$ cat config.mk
export PLATFORM = asap7
export DESIGN_NAME = fnd_scan_driver_flat
export DESIGN_NICKNAME = d
export VERILOG_FILES = /design/src/rtl/fnd_scan_driver_if.sv /design/src/rtl/fnd_scan_driver.sv /design/src/flat_wrapper.sv
export SDC_FILE = /design/constraint.sdc
export NUM_CORES = 1
export LEC_CHECK = 0
export BUFFER_PORTS_ARGS = -buffer_cell BUFx2_ASAP7_75t_R
export CORE_MARGIN = 2
export CORE_UTILIZATION = 25
export CORNER = WC
export DETAILED_ROUTE_END_ITERATION = 12
export SYNTH_ARGS = -nofsm -noshare
export SYNTH_HDL_FRONTEND = slang
export SYNTH_SLANG_ARGS = --single-unit
export TNS_END_PERCENT = 30
$ cat constraint.sdc
# times in ps, capacitances in fF
create_clock -name i_Clk -period 530 [get_ports i_Clk]
set_input_delay 53 -clock i_Clk [delete_from_list [all_inputs] [get_ports i_Clk]]
set_output_delay 53 -clock i_Clk [all_outputs]
set_load 0.5 [all_outputs]
$ cat src/rtl/fnd_scan_driver_if.sv
// Bus between the datapath and the FND scan driver.
//   data   : packed 4-bit digit codes, digit 0 in the low nibble
//   dp     : decimal point request per digit, 1 = lit
//   load   : one-cycle request to capture data/dp at the next frame boundary
//   blank  : level, 1 = whole display dark
//   fnd    : segments g..a, active-low
//   fnd_dp : decimal point segment, active-low
//   com    : digit common enables
//   frame  : one-cycle pulse when the scan wraps to digit 0
interface fnd_scan_driver_if #(
  parameter int unsigned NUM_DIGITS = 6
) ();
  logic [4*NUM_DIGITS-1:0] data;
  logic [NUM_DIGITS-1:0]   dp;
  logic                    load;
  logic                    blank;
  logic [6:0]              fnd;
  logic                    fnd_dp;
  logic [NUM_DIGITS-1:0]   com;
  logic                    frame;

  modport master (
    output data, dp, load, blank,
    input  fnd, fnd_dp, com, frame
  );

  modport slave (
    input  data, dp, load, blank,
    output fnd, fnd_dp, com, frame
  );
endinterface

$ cat src/rtl/fnd_scan_driver.sv
// Time-multiplexed common-anode seven-segment driver.
// Captures digit codes into a shadow register at frame boundaries and scans
// one digit per slot, with decode, decimal point, leading-zero blanking and
// an anti-ghosting blank window at the start of every slot.
//   i_Clk   : system clock
//   i_Reset : asynchronous active-high reset
//   bus     : slave side of fnd_scan_driver_if (inputs data/dp/load/blank,
//             registered outputs fnd/fnd_dp/com/frame)
module fnd_scan_driver #(
  parameter int unsigned NUM_DIGITS     = 6,
  parameter int unsigned CLK_DIV        = 50000,
  parameter int unsigned BLANK_CYCLES   = 500,
  parameter int unsigned HEX_EN         = 0,
  parameter int unsigned LZ_BLANK       = 1,
  parameter int unsigned COM_ACTIVE_LOW = 1
) (
  input  logic            i_Clk,
  input  logic            i_Reset,
  fnd_scan_driver_if.slave bus
);

  localparam int unsigned PW = (CLK_DIV > 1) ? $clog2(CLK_DIV) : 1;
  localparam int unsigned IW = $clog2(NUM_DIGITS);
  localparam logic [PW-1:0] PRESC_LAST = PW'(CLK_DIV - 1);
  localparam logic [PW-1:0] BLANK_END  = PW'(BLANK_CYCLES);
  localparam logic [IW-1:0] IDX_LAST   = IW'(NUM_DIGITS - 1);
  localparam logic [NUM_DIGITS-1:0] COM_OFF =
    (COM_ACTIVE_LOW != 0) ? {NUM_DIGITS{1'b1}} : {NUM_DIGITS{1'b0}};

  logic [PW-1:0]                presc;
  logic [IW-1:0]                idx;
  logic                         load_pend;
  logic [NUM_DIGITS-1:0][3:0]   shadow_data;
  logic [NUM_DIGITS-1:0]        shadow_dp;

  logic                         slot_end_c;
  logic                         frame_end_c;
  logic                         show_c;
  logic [NUM_DIGITS-1:0]        lz_mask_c;
  logic [NUM_DIGITS-1:0]        onehot_c;
  logic [6:0]                   seg_c;

  // Code to active-low g..a segments; codes above 9 are dark unless HEX_EN.
  function automatic logic [6:0] decode(input logic [3:0] code);
    logic [6:0] s;
    case (code)
      4'h0: s = 7'b1000000;
      4'h1: s = 7'b1111001;
      4'h2: s = 7'b0100100;
      4'h3: s = 7'b0110000;
      4'h4: s = 7'b0011001;
      4'h5: s = 7'b0010010;
      4'h6: s = 7'b0000010;
      4'h7: s = 7'b1011000;
      4'h8: s = 7'b0000000;
      4'h9: s = 7'b0011000;
      4'hA: s = 7'b0001000;
      4'hB: s = 7'b0000011;
      4'hC: s = 7'b1000110;
      4'hD: s = 7'b0100001;
      4'hE: s = 7'b0000110;
      default: s = 7'b0001110;
    endcase
    if (code > 4'h9 && HEX_EN == 0) s = 7'h7f;
    return s;
  endfunction

  // Slot and frame boundary strobes.
  always_comb begin
    slot_end_c  = (presc == PRESC_LAST);
    frame_end_c = slot_end_c && (idx == IDX_LAST);
  end

  // Leading-zero mask: a digit is blank when it and every digit above it
  // are zero with no decimal point; digit 0 is always shown.
  always_comb begin
    logic lead;
    lead      = 1'b1;
    lz_mask_c = '0;
    if (LZ_BLANK != 0) begin
      for (int k = NUM_DIGITS - 1; k >= 1; k--) begin
        lead = lead && (shadow_data[IW'(k)] == 4'h0) && !shadow_dp[IW'(k)];
        lz_mask_c[IW'(k)] = lead;
      end
    end
  end

  // Slot content for the digit currently selected.
  always_comb begin
    onehot_c      = '0;
    onehot_c[idx] = 1'b1;
    show_c        = !bus.blank && (presc >= BLANK_END);
    seg_c         = lz_mask_c[idx] ? 7'h7f : decode(shadow_data[idx]);
  end

  // Prescaler, digit index and frame-synchronous shadow capture.
  always_ff @(posedge i_Clk or posedge i_Reset) begin
    if (i_Reset) begin
      presc       <= '0;
      idx         <= '0;
      load_pend   <= 1'b0;
      shadow_data <= '0;
      shadow_dp   <= '0;
    end else begin
      presc <= slot_end_c ? '0 : presc + PW'(1);
      if (slot_end_c) idx <= frame_end_c ? '0 : idx + IW'(1);
      if (frame_end_c) begin
        // A load arriving in the boundary cycle itself is honoured here.
        load_pend <= 1'b0;
        if (load_pend || bus.load) begin
          shadow_data <= bus.data;
          shadow_dp   <= bus.dp;
        end
      end else if (bus.load) begin
        load_pend <= 1'b1;
      end
    end
  end

  // Registered display outputs.
  always_ff @(posedge i_Clk or posedge i_Reset) begin
    if (i_Reset) begin
      bus.fnd    <= 7'h7f;
      bus.fnd_dp <= 1'b1;
      bus.com    <= COM_OFF;
      bus.frame  <= 1'b0;
    end else begin
      bus.frame <= frame_end_c;
      if (show_c) begin
        bus.fnd    <= seg_c;
        bus.fnd_dp <= ~shadow_dp[idx];
        bus.com    <= (COM_ACTIVE_LOW != 0) ? ~onehot_c : onehot_c;
      end else begin
        bus.fnd    <= 7'h7f;
        bus.fnd_dp <= 1'b1;
        bus.com    <= COM_OFF;
      end
    end
  end

endmodule

$ cat src/flat_wrapper.sv
// flat-port wrapper written by rule: the top's interface ports become plain ports
module fnd_scan_driver_flat 
#(
  parameter int unsigned NUM_DIGITS     = 6,
  parameter int unsigned CLK_DIV        = 50000,
  parameter int unsigned BLANK_CYCLES   = 500,
  parameter int unsigned HEX_EN         = 0,
  parameter int unsigned LZ_BLANK       = 1,
  parameter int unsigned COM_ACTIVE_LOW = 1
)
  (i_Clk, i_Reset, bus_data, bus_dp, bus_load, bus_blank, bus_fnd, bus_fnd_dp, bus_com, bus_frame);
  fnd_scan_driver_if #(.NUM_DIGITS(NUM_DIGITS)) bus_i ();
  input  logic i_Clk;
  input  logic i_Reset;
  input wire logic [$bits(bus_i.data)-1:0] bus_data;
  input wire logic [$bits(bus_i.dp)-1:0] bus_dp;
  input wire logic [$bits(bus_i.load)-1:0] bus_load;
  input wire logic [$bits(bus_i.blank)-1:0] bus_blank;
  output wire logic [$bits(bus_i.fnd)-1:0] bus_fnd;
  output wire logic [$bits(bus_i.fnd_dp)-1:0] bus_fnd_dp;
  output wire logic [$bits(bus_i.com)-1:0] bus_com;
  output wire logic [$bits(bus_i.frame)-1:0] bus_frame;
  assign bus_i.data = bus_data;
  assign bus_i.dp = bus_dp;
  assign bus_i.load = bus_load;
  assign bus_i.blank = bus_blank;
  assign bus_fnd = bus_i.fnd;
  assign bus_fnd_dp = bus_i.fnd_dp;
  assign bus_com = bus_i.com;
  assign bus_frame = bus_i.frame;
  fnd_scan_driver #(.NUM_DIGITS(NUM_DIGITS), .CLK_DIV(CLK_DIV), .BLANK_CYCLES(BLANK_CYCLES), .HEX_EN(HEX_EN), .LZ_BLANK(LZ_BLANK), .COM_ACTIVE_LOW(COM_ACTIVE_LOW)) u_core (.i_Clk(i_Clk), .i_Reset(i_Reset), .bus(bus_i));
endmodule
==> run metrics, run 1 <==
status finished clean; Clock Path Buffers 2; Global Route Usage Sum 3.66%; # setup viols final 0; critical path, cell by cell INVx1, OR4x1, OR4x1, OR4x1, BUFx3, NAND2x1, OA21x2; die width 17.9 um; Required @ worst endpoint 592 ps; hpwl dp 696 um; Highest Clock Rate 2010 MHz; share of layout cells above drive strength 1 43.1%; global placer's final weighted congestion 0.527; register area share after synthesis 51.1%; pre-CTS setup slack 37.9 ps; top cell type's share of synthesized area 51.1%; Post-synth top cells 65 x DFFASRHQNx1, 36 x NAND2x1, 31 x OA21x2; gr ovfl total 0; diode count 0; die area 320 um2; number of setup buffers added after CTS 0; post-route setup slack 31.5 ps; Cells after Synth 296; clock transition at the registers of the reported paths 33 ps; sequential cell area 24.6 um2; Multi-input gate area 20.4 um2; Final Hold Viols 0; Die H 17.9 um; Post-synth ARST share 100%; pin slew with the least headroom to its limit 239 ps; Yosys warnings 1; post-synthesis adder-cell area fraction 0%; TritonCTS Sinks 65; wire per inst 1.68 um; worst path arrival time 560 ps; XOR/XNOR share of the synthesized area 3.33%; Final Routed Wirelength 930 um; first-pass GRT wire length 1530 um; Final min period 499 ps; max_cap viols 0; synthesized area 48.2 um2; most numerous cell in the Yosys netlist DFFASRHQNx1; Layout area overhead 26.0%; Synth Flop Type DFFASRHQNx1; Std-Cell Core Area 187 um2; Via density 5.82; DRC 0; Placement Cell Area 56.7 um2; CP max stage delay 109 ps; RSZ-0062 raised after global routing false; DRT iter0 DRCs 85; critical path class register to register; CTS Buf Count 9; I/O pin count 49; main area contributors after synthesis DFFASRHQNx1 51%, OA21x2 6.6%, NAND2x1 6.5%; # port buffers 48; H-tree Lvls 3; number of library cell types mapped by synthesis 30; Initial Util 25.8%; largest net degree at the start of global routing 47; launch point of the worst path u_core.presc[5]$_DFF_PP0_; largest family of logic cells by synthesized area compound AO/OA/AOI/OAI gates; Critical Path Most Common Cell OR4x1; syn avg cell area 0.163 um2; FILL cells 856; Tcrit/Tclk final 94.1%; number of global-route vias before repair 3093; Pins Over Slew Limit 0; leakage 577 nW; Slew Limit Headroom 25.3%; post-route setup TNS 0 ps; Worst VDD drop 810 uV; hold crit path type input port to asynchronous set/reset pin; DRT Pass-1 Iters 4; hold_ws 10.6 ps; DR vias 3212; CTS tree done; CP Buf/Inv Count 2; Tot Pwr 0.199 mW; #FFs+latches synth 65; Compound-Gate Fraction of Synth Area 19.7%; insertion delay to the later sink of the worst-skew pair 92 ps; NumNets Final 481; area leader, netlist DFFASRHQNx1; family with the most delay on the worst path simple AND/OR/NAND/NOR gates; Critical Path Sink Type register; Max FO, Critical Path 25; crit path max-delay cell type DFFASRHQNx1; PD cells 3270 nW/um2; Final Cell Area 60.8 um2; RR Startpoint u_core.presc[5]$_DFF_PP0_; CTS Root Cell BUFx4; Simple-Gate Fraction of Synth Area 19.3%; Final Skew 7.24 ps; crit path launch type register; Routed Antenna Nets 0; Core Rows 50
per-stage QoR:
stage,util [%],std cells
2_1_floorplan,-,360
3_3_place_gp,30.4,506
3_5_place_dp,30.4,506
4_1_cts,32.6,552
5_1_grt,32.6,552
6_report,32.6,552
repair_timing:
action | CTS | global route
endpoints found under the hold margin | 30 | 0
endpoints found under the setup margin | 0 | 0
hold buffers | 30 | 0
resized for setup | 0 | 0
cells by family (layout without fill, tap and decap cells):
logic type                Yosys count  in the layout
and+or+nand+nor                   103            103
AOI/OAI and AO/OA                  74             74
DFF                                65             65
buffers and inverters              43            135
xor gates and xnor gates           10             10
other                               1             65
worst register-to-register path, stage delays in order (launching register included):
cell         delay (ps)
DFFASRHQNx1         109
INVx1                27
OR4x1                57
OR4x1                64
OR4x1                71
BUFx3                66
NAND2x1              39
OA21x2               36
per-layer routing:
layer	track usage, %	routed length [um]
M2	8.30	395
M3	6.60	422
M4	1.29	65
M5	1.85	46
M6	0	0
M7	0	0
flip-flops by register name, indices dropped and copies added (netlist names):
signal and flops:
u_core.bus.com 6, u_core.bus.fnd 7, u_core.bus.fnd_dp 1, u_core.bus.frame 1, u_core.idx 3, u_core.load_pend 1
u_core.presc 16, u_core.shadow_data 24, u_core.shadow_dp 6
power by group:
group / leakage, nW / switching, mW / internal (mW) / total, mW
Clock: 31.9 / 0.0381 / 0.0482 / 0.0863
Combinational: 384 / 0.0105 / 0.0119 / 0.0228
Sequential: 161 / 0.00212 / 0.0872 / 0.0894
worst paths after layout:
kind	end	slack (ps)	cells past startpoint
min	u_core.shadow_data[7]$_DFFE_PP0P_	11	2
min in group i_Clk	u_core.bus.fnd[0]$_DFF_PP1_	16	3
min reg2reg	u_core.shadow_data[6]$_DFFE_PP0P_	101	2
max in group asynchronous	u_core.shadow_data[6]$_DFFE_PP0P_	344	3
max reg2reg	u_core.shadow_dp[1]$_DFFE_PP0P_	31	7
max	u_core.shadow_dp[1]$_DFFE_PP0P_	31	7
layout make-up:
type	count	area share [%]
Sequential cell	65	40.5
Multi-Input combinational cell	187	33.6
Timing Repair Buffer	94	11.4
Tap cell	100	4.80
Tie cell	65	4.68
Clock buffer	15	2.95
Inverter	25	1.85
Clock inverter	1	0.120
placed cells by master, fill, tap and decap left out, drive strengths merged:
master,instances
XOR2,8
OR3,16
AO22,2
NOR2,8
INV,26
OAI21,10
XNOR2,2
OA21,31
AOI22,2
AO32,4
NAND2,36
AND4,2
OR2,7
OR4,6
AND2,19
AOI21,1
DFFASRHQN,65
AO211,8
OA211,4
NAND3,1
AND3,4
AO21,7
AND5,1
OR5,3
OA31,5
TIEHI,65
BUF,109
No activity file was read; power rests on OpenSTA's default activity.
==> run 2: changes to the inputs <==
Settings changed: MAX_ROUTING_LAYER set to M5.
==> run metrics, run 2 (synthesis gave the netlist of run 1 again) <==
status finished clean; crit path max-delay cell type DFFASRHQNx1; wire per inst 1.68 um (-0.11%); I/O pin count 49 (unchanged); gr ovfl total 0 (unchanged); placed insts 506 (unchanged); clock share of power 45.8% (+2.3 points); combinational share of power 11.0% (-0.5 points); Final Hold Viols 0 (unchanged); Flop pwr share 43.2% (-1.9 points); Final Skew 6.66 ps (-0.582 ps); Max FO, Critical Path 25 (unchanged); Critical Path Sink Type register; RSZ-0062 raised after global routing false; # setup viols final 0 (unchanged); pin slew with the least headroom to its limit 247 ps (+7.55 ps); die area 320 um2 (unchanged); RR Startpoint u_core.presc[5]$_DFF_PP0_; hold_ws 9.69 ps (-0.891 ps); CP max stage delay 110 ps (about the same); Global Route Usage Sum 4.78% (+1.1 points); Initial Util 25.8% (unchanged); CTS Buf Count 9 (unchanged); Std-Cell Core Area 187 um2 (unchanged); most frequent cells in the layout 91 x BUFx2, 65 x DFFASRHQNx1, 65 x TIEHIx1; most common cell after layout, fill and taps aside BUFx2; FF-to-FF path depth 7 (unchanged); max_cap viols 0 (unchanged); NumNets Final 481 (unchanged); Sw Share 25.5% (-0.082 points); Top Layer Used M5; WL M3 422 um (unchanged); largest net degree at the start of global routing 47 (unchanged); Final Routed Wirelength 929 um (-0.11%); CTS Root Cell BUFx4; insertion delay to the later sink of the worst-skew pair 92 ps (about the same); WP depth 7 (unchanged); Highest Clock Rate 2000 MHz (-0.41%); Most flops, register u_core.shadow_data; number of global-route vias before repair 3099 (+0.19%); CP Buf/Inv Count 2 (unchanged); Switch Pwr 0.0527 mW (+3.9%); TritonCTS Sinks 65 (unchanged); Worst VDD drop 896 uV (+11%); Layout area overhead 26.5%; launch point of the worst path u_core.presc[5]$_DFF_PP0_; Clock Path Buffers 2 (unchanged); die width 17.9 um (unchanged); critical path class register to register; Slew Limit Headroom 22.9% (-2.4 points); worst path arrival time 563 ps (+3 ps); CTS tree done; Largest regs u_core.shadow_data (24), u_core.presc (16), u_core.bus.fnd (7); Die H 17.9 um (unchanged); critical path, cell by cell INVx1, OR4x1, OR4x1, OR4x1, BUFx3, NAND2x1, OA21x2; clock transition at the registers of the reported paths 33 ps (about the same); Required @ worst endpoint 593 ps (about the same); post-route setup slack 29.4 ps (-2.04 ps); R2R setup slack 29 ps (-2 ps); Core Rows 50 (unchanged); PD cells 3390 nW/um2 (+3.9%); H-tree Lvls 3 (unchanged); leakage 583 nW (+0.98%); final non-filler cell total 552 (unchanged); DRT Pass-1 Iters 3 (-1); Final min period 501 ps (+2.04 ps); Tcrit/Tclk final 94.4% (+0.39 points); M4 wire len 45 um (-31%); hold crit path type input port to asynchronous set/reset pin; crit path launch type register; first-pass GRT wire length 1510 um (-1.1%); diode count 0 (unchanged); DRT iter0 DRCs 68 (-20%); Critical Path Most Common Cell OR4x1; # port buffers 48 (unchanged); pre-CTS setup slack 37.8 ps (-0.0753 ps); share of layout cells above drive strength 1 43.1% (unchanged); Worst Setup EP u_core.shadow_dp[4]$_DFFE_PP0P_; family with the most delay on the worst path simple AND/OR/NAND/NOR gates; global placer's final weighted congestion 0.568 (+7.9%); max FFs per register 24 (unchanged); DR vias 3162 (-1.6%); Via density 5.73 (-1.6%); post-route setup TNS 0 ps (unchanged); DRT M2 WL 408 um (+3.3%); cts repair resizes 0 (unchanged); Cell Int Power 0.154 mW (+4.4%); Routed Antenna Nets 0 (unchanged); worst flop-to-flop path endpoint u_core.shadow_dp[4]$_DFFE_PP0P_; Pins Over Slew Limit 0 (unchanged); hpwl dp 698 um (+0.27%); DRC 0 (unchanged); Tot Pwr 0.207 mW (+4.3%); FILL cells 858 (+0.23%)
==> run 2: cell count changes in the layout (fill, tap and decap cells not counted) <==
| cell | before | now |
|---|---|---|
| BUFx10 | 1 | 4 |
| BUFx2 | 93 | 91 |
| BUFx8 | 3 | 1 |
| INVx4 | 0 | 1 |
==> run 2: repair_timing <==
item / CTS / global route
setup buffers: 0 / 0
hold buffers: 30 / 0
endpoints found under the hold margin: 30 / 0
==> run 2: final cells by class <==
cell class,count,area [um2],share of cell area [%]
tap,100,2.92,4.78
sequential,65,24.6,40.4
multi-input combinational,187,20.4,33.5
clock buffer,14,1.91,3.13
clock inverter,2,0.160,0.263
tie,65,2.84,4.66
inverter,25,1.12,1.84
timing repair buffer,94,6.95,11.4
==> run 2: per-layer routing <==
metal | GRT usage (%) | up-vias
M7 | - | -
M6 | - | 0
M5 | 2.08 | 0
M4 | 0.948 | 39
M3 | 6.57 | 142
M2 | 8.49 | 1745
M1 | - | 1236
==> run 2: worst min-delay path by stage <==
stage | cells past startpoint | endpoint | start | slack (ps)
2_1_floorplan | 1 | u_core.shadow_data[0]$_DFFE_PP0P_ | bus_data[0] | 68
6_report | 2 | u_core.shadow_data[15]$_DFFE_PP0P_ | i_Reset | 10
5_1_grt | 3 | u_core.shadow_data[3]$_DFFE_PP0P_ | bus_data[3] | 9
3_3_place_gp | 2 | u_core.shadow_data[22]$_DFFE_PP0P_ | bus_data[22] | 93
3_5_place_dp | 2 | u_core.shadow_dp[2]$_DFFE_PP0P_ | bus_dp[2] | 94
4_1_cts | 3 | u_core.bus.fnd[1]$_DFF_PP1_ | bus_blank | 11
==> run 2: per-stage QoR <==
stage	instance area (um2)	utilization [%]
after global routing	61.0	32.7
after detailed placement	56.7	30.4
after CTS	61.0	32.7
final	61.0	32.7
after floorplan	51.0	-
after global placement	56.7	30.4
==> run 2: power by group through the flow <==
stage	Clock (mW)	Combinational [mW]	Sequential [mW]
after floorplan	0	0.0152	0.0915
after global placement	0	0.0195	0.0917
after detailed placement	0	0.0197	0.0917
after CTS	0.0969	0.0228	0.0894
after global routing	0.101	0.0242	0.0895
final	0.0948	0.0227	0.0894
==> run 3: changes to the inputs <==
Settings changed: BUFFER_PORTS_ARGS -buffer_cell BUFx2_ASAP7_75t_R to not set, DONT_BUFFER_PORTS set to 1.
==> run metrics, run 3 (synthesis gave the netlist of run 1 again) <==
global placer's final weighted congestion 0.571 (+0.48%); Worst VDD drop 780 uV (-13%); clock transition at the registers of the reported paths 32 ps (-2 ps); hold crit path type input port to asynchronous set/reset pin; # port buffers 0 (-100%); Highest Clock Rate 1940 MHz (-2.9%); max_cap viols 0 (unchanged); CTS tree done; DRT iter0 DRCs 69 (+1.5%); hpwl dp 707 um (+1.2%); most common cell after layout, fill and taps aside BUFx2; worst path arrival time 577 ps (+13 ps); CP max stage delay 123 ps (+14 ps); Global Route Usage Sum 4.82% (+0.036 points); hold_ws 1.43 ps (-8.26 ps); Flop pwr share 44.9% (+1.7 points); Switch Pwr 0.0513 mW (-2.7%); diode count 0 (unchanged); I/O pin count 49 (unchanged); worst flop-to-flop path endpoint u_core.shadow_data[12]$_DFFE_PP0P_; Largest regs u_core.shadow_data (24), u_core.presc (16), u_core.bus.fnd (7); Final Skew 6.02 ps (-0.641 ps); CP Buf/Inv Count 1 (-1); critical path class register to register; Multi-input gate area 20.4 um2 (unchanged); leakage 564 nW (-3.2%); FILL cells 847 (-1.3%); Critical Path Sink Type register; crit path launch type register; DR vias 3113 (-1.5%); Routed Antenna Nets 0 (unchanged); first-pass GRT wire length 1530 um (+1.3%); NumNets Final 471 (-2.1%); share of layout cells above drive strength 1 41.9% (-1.3 points); TritonCTS Sinks 65 (unchanged); FF-to-FF path depth 6 (-1); Layout area overhead 24.6%; Most flops, register u_core.shadow_data; largest net degree at the start of global routing 39 (-17%); PD cells 3310 nW/um2 (-2.4%); Core Rows 50 (unchanged); insertion delay to the later sink of the worst-skew pair 91 ps (about the same); Initial Util 25.8% (unchanged); Die H 17.9 um (unchanged); combinational share of power 11.5% (+0.5 points); CTS Root Cell BUFx4; CTS Buf Count 9 (unchanged); most frequent cells in the layout 82 x BUFx2, 65 x DFFASRHQNx1, 65 x TIEHIx1; # setup viols final 0 (unchanged); pin slew with the least headroom to its limit 207 ps (-39.8 ps); Critical Path Most Common Cell OR4x1; wire per inst 1.75 um (+4.3%); Max FO, Critical Path 37 (+48%); die width 17.9 um (unchanged); H-tree Lvls 3 (unchanged); Sw Share 25.8% (+0.29 points); DRC 0 (unchanged); Required @ worst endpoint 591 ps (about the same); status finished clean; sequential cell area 24.6 um2 (unchanged); max FFs per register 24 (unchanged); R2R setup slack 15 ps (-15 ps); RR Startpoint u_core.presc[6]$_DFF_PP0_; cts repair resizes 0 (unchanged); DRT Pass-1 Iters 4 (+1); critical path, cell by cell OR4x1, OR4x1, OR4x1, BUFx6f, NAND2x1, OA21x2; Final Routed Wirelength 951 um (+2.4%); family with the most delay on the worst path simple AND/OR/NAND/NOR gates; Slew Limit Headroom 35.3% (+12 points); Std-Cell Core Area 187 um2 (unchanged); die area 320 um2 (unchanged); gr ovfl total 0 (unchanged); clock share of power 43.6% (-2.2 points); Pins Over Slew Limit 0 (unchanged); Tcrit/Tclk final 97.2% (+2.8 points); Clock Path Buffers 2 (unchanged); crit path max-delay cell type DFFASRHQNx1; post-route setup TNS 0 ps (unchanged); Cell Int Power 0.147 mW (-4.2%); Final Hold Viols 0 (unchanged); Via density 5.74 (+0.27%); Final min period 515 ps (+14.8 ps); RSZ-0062 raised after global routing false; number of global-route vias before repair 3033 (-2.1%)
==> run 3: changes by cell type in the layout (fill, tap and decap cells not counted) <==
cell	change
BUFx10	-3
BUFx2	-9
BUFx5	+1
BUFx8	+2
INVx4	-1
==> run 3: metrics by stage <==
step	setup slack, ps	total power, mW	cell area [um2]	instances	util [%]
detailed placement	25.3	0.108	53.3	458	28.5
global placement	35.7	0.108	53.3	458	28.5
CTS	23.5	0.200	59.7	537	32.0
finish	14.7	0.199	60.1	542	32.2
global route	0.587	0.206	60.1	542	32.2
floorplan	18.2	0.107	51.0	360	-
==> run 3: routing by layer <==
metal	up-vias	wire length [um]	track usage, %
M3	105	432	6.58
M2	1762	410	8.54
M6	0	0	-
M7	-	0	-
M4	30	57	1.24
M5	0	50	1.86
M1	1216	-	-
==> run 3: worst register-to-register path, stage by stage (launching register included) <==
cell and delay, ps:
DFFASRHQNx1 123, OR4x1 68, OR4x1 64, OR4x1 84
BUFx6f 58, NAND2x1 52, OA21x2 37
==> run 3: power groups by stage <==
stage / Clock [mW] / Sequential, mW / Combinational (mW)
after floorplan: 0 / 0.0915 / 0.0152
after global placement: 0 / 0.0917 / 0.0161
after detailed placement: 0 / 0.0917 / 0.0163
after CTS: 0.0881 / 0.0894 / 0.0228
after global routing: 0.0920 / 0.0895 / 0.0244
final: 0.0868 / 0.0894 / 0.0228
==> run 3: layout make-up <==
| type | instances | area share [%] |
|---|---|---|
| Clock buffer | 15 | 2.98 |
| Clock inverter | 1 | 0.121 |
| Inverter | 25 | 1.87 |
| Multi-Input combinational cell | 187 | 34.0 |
| Sequential cell | 65 | 41.0 |
| Tap cell | 100 | 4.85 |
| Tie cell | 65 | 4.73 |
| Timing Repair Buffer | 84 | 10.4 |
==> run 3: what timing repair did <==
action / in CTS / in global routing
endpoints found under the hold margin: 57 / 0
setup buffers: 0 / 5
endpoints found under the setup margin: 0 / 3
hold buffers: 63 / 0
==> run 3: how the worst max path moves through the flow <==
stage / start / to / slack [ps] / cells after the start
after floorplan: u_core.presc[0]$_DFF_PP0_ / u_core.shadow_data[11]$_DFFE_PP0P_ / 18 / 8
after global placement: u_core.presc[12]$_DFF_PP0_ / u_core.shadow_data[7]$_DFFE_PP0P_ / 36 / 7
after detailed placement: u_core.presc[12]$_DFF_PP0_ / u_core.shadow_data[3]$_DFFE_PP0P_ / 25 / 7
after CTS: u_core.presc[12]$_DFF_PP0_ / u_core.shadow_data[3]$_DFFE_PP0P_ / 23 / 7
after global routing: u_core.presc[6]$_DFF_PP0_ / u_core.shadow_data[23]$_DFFE_PP0P_ / 0.6 / 6
final: u_core.presc[6]$_DFF_PP0_ / u_core.shadow_data[12]$_DFFE_PP0P_ / 15 / 6
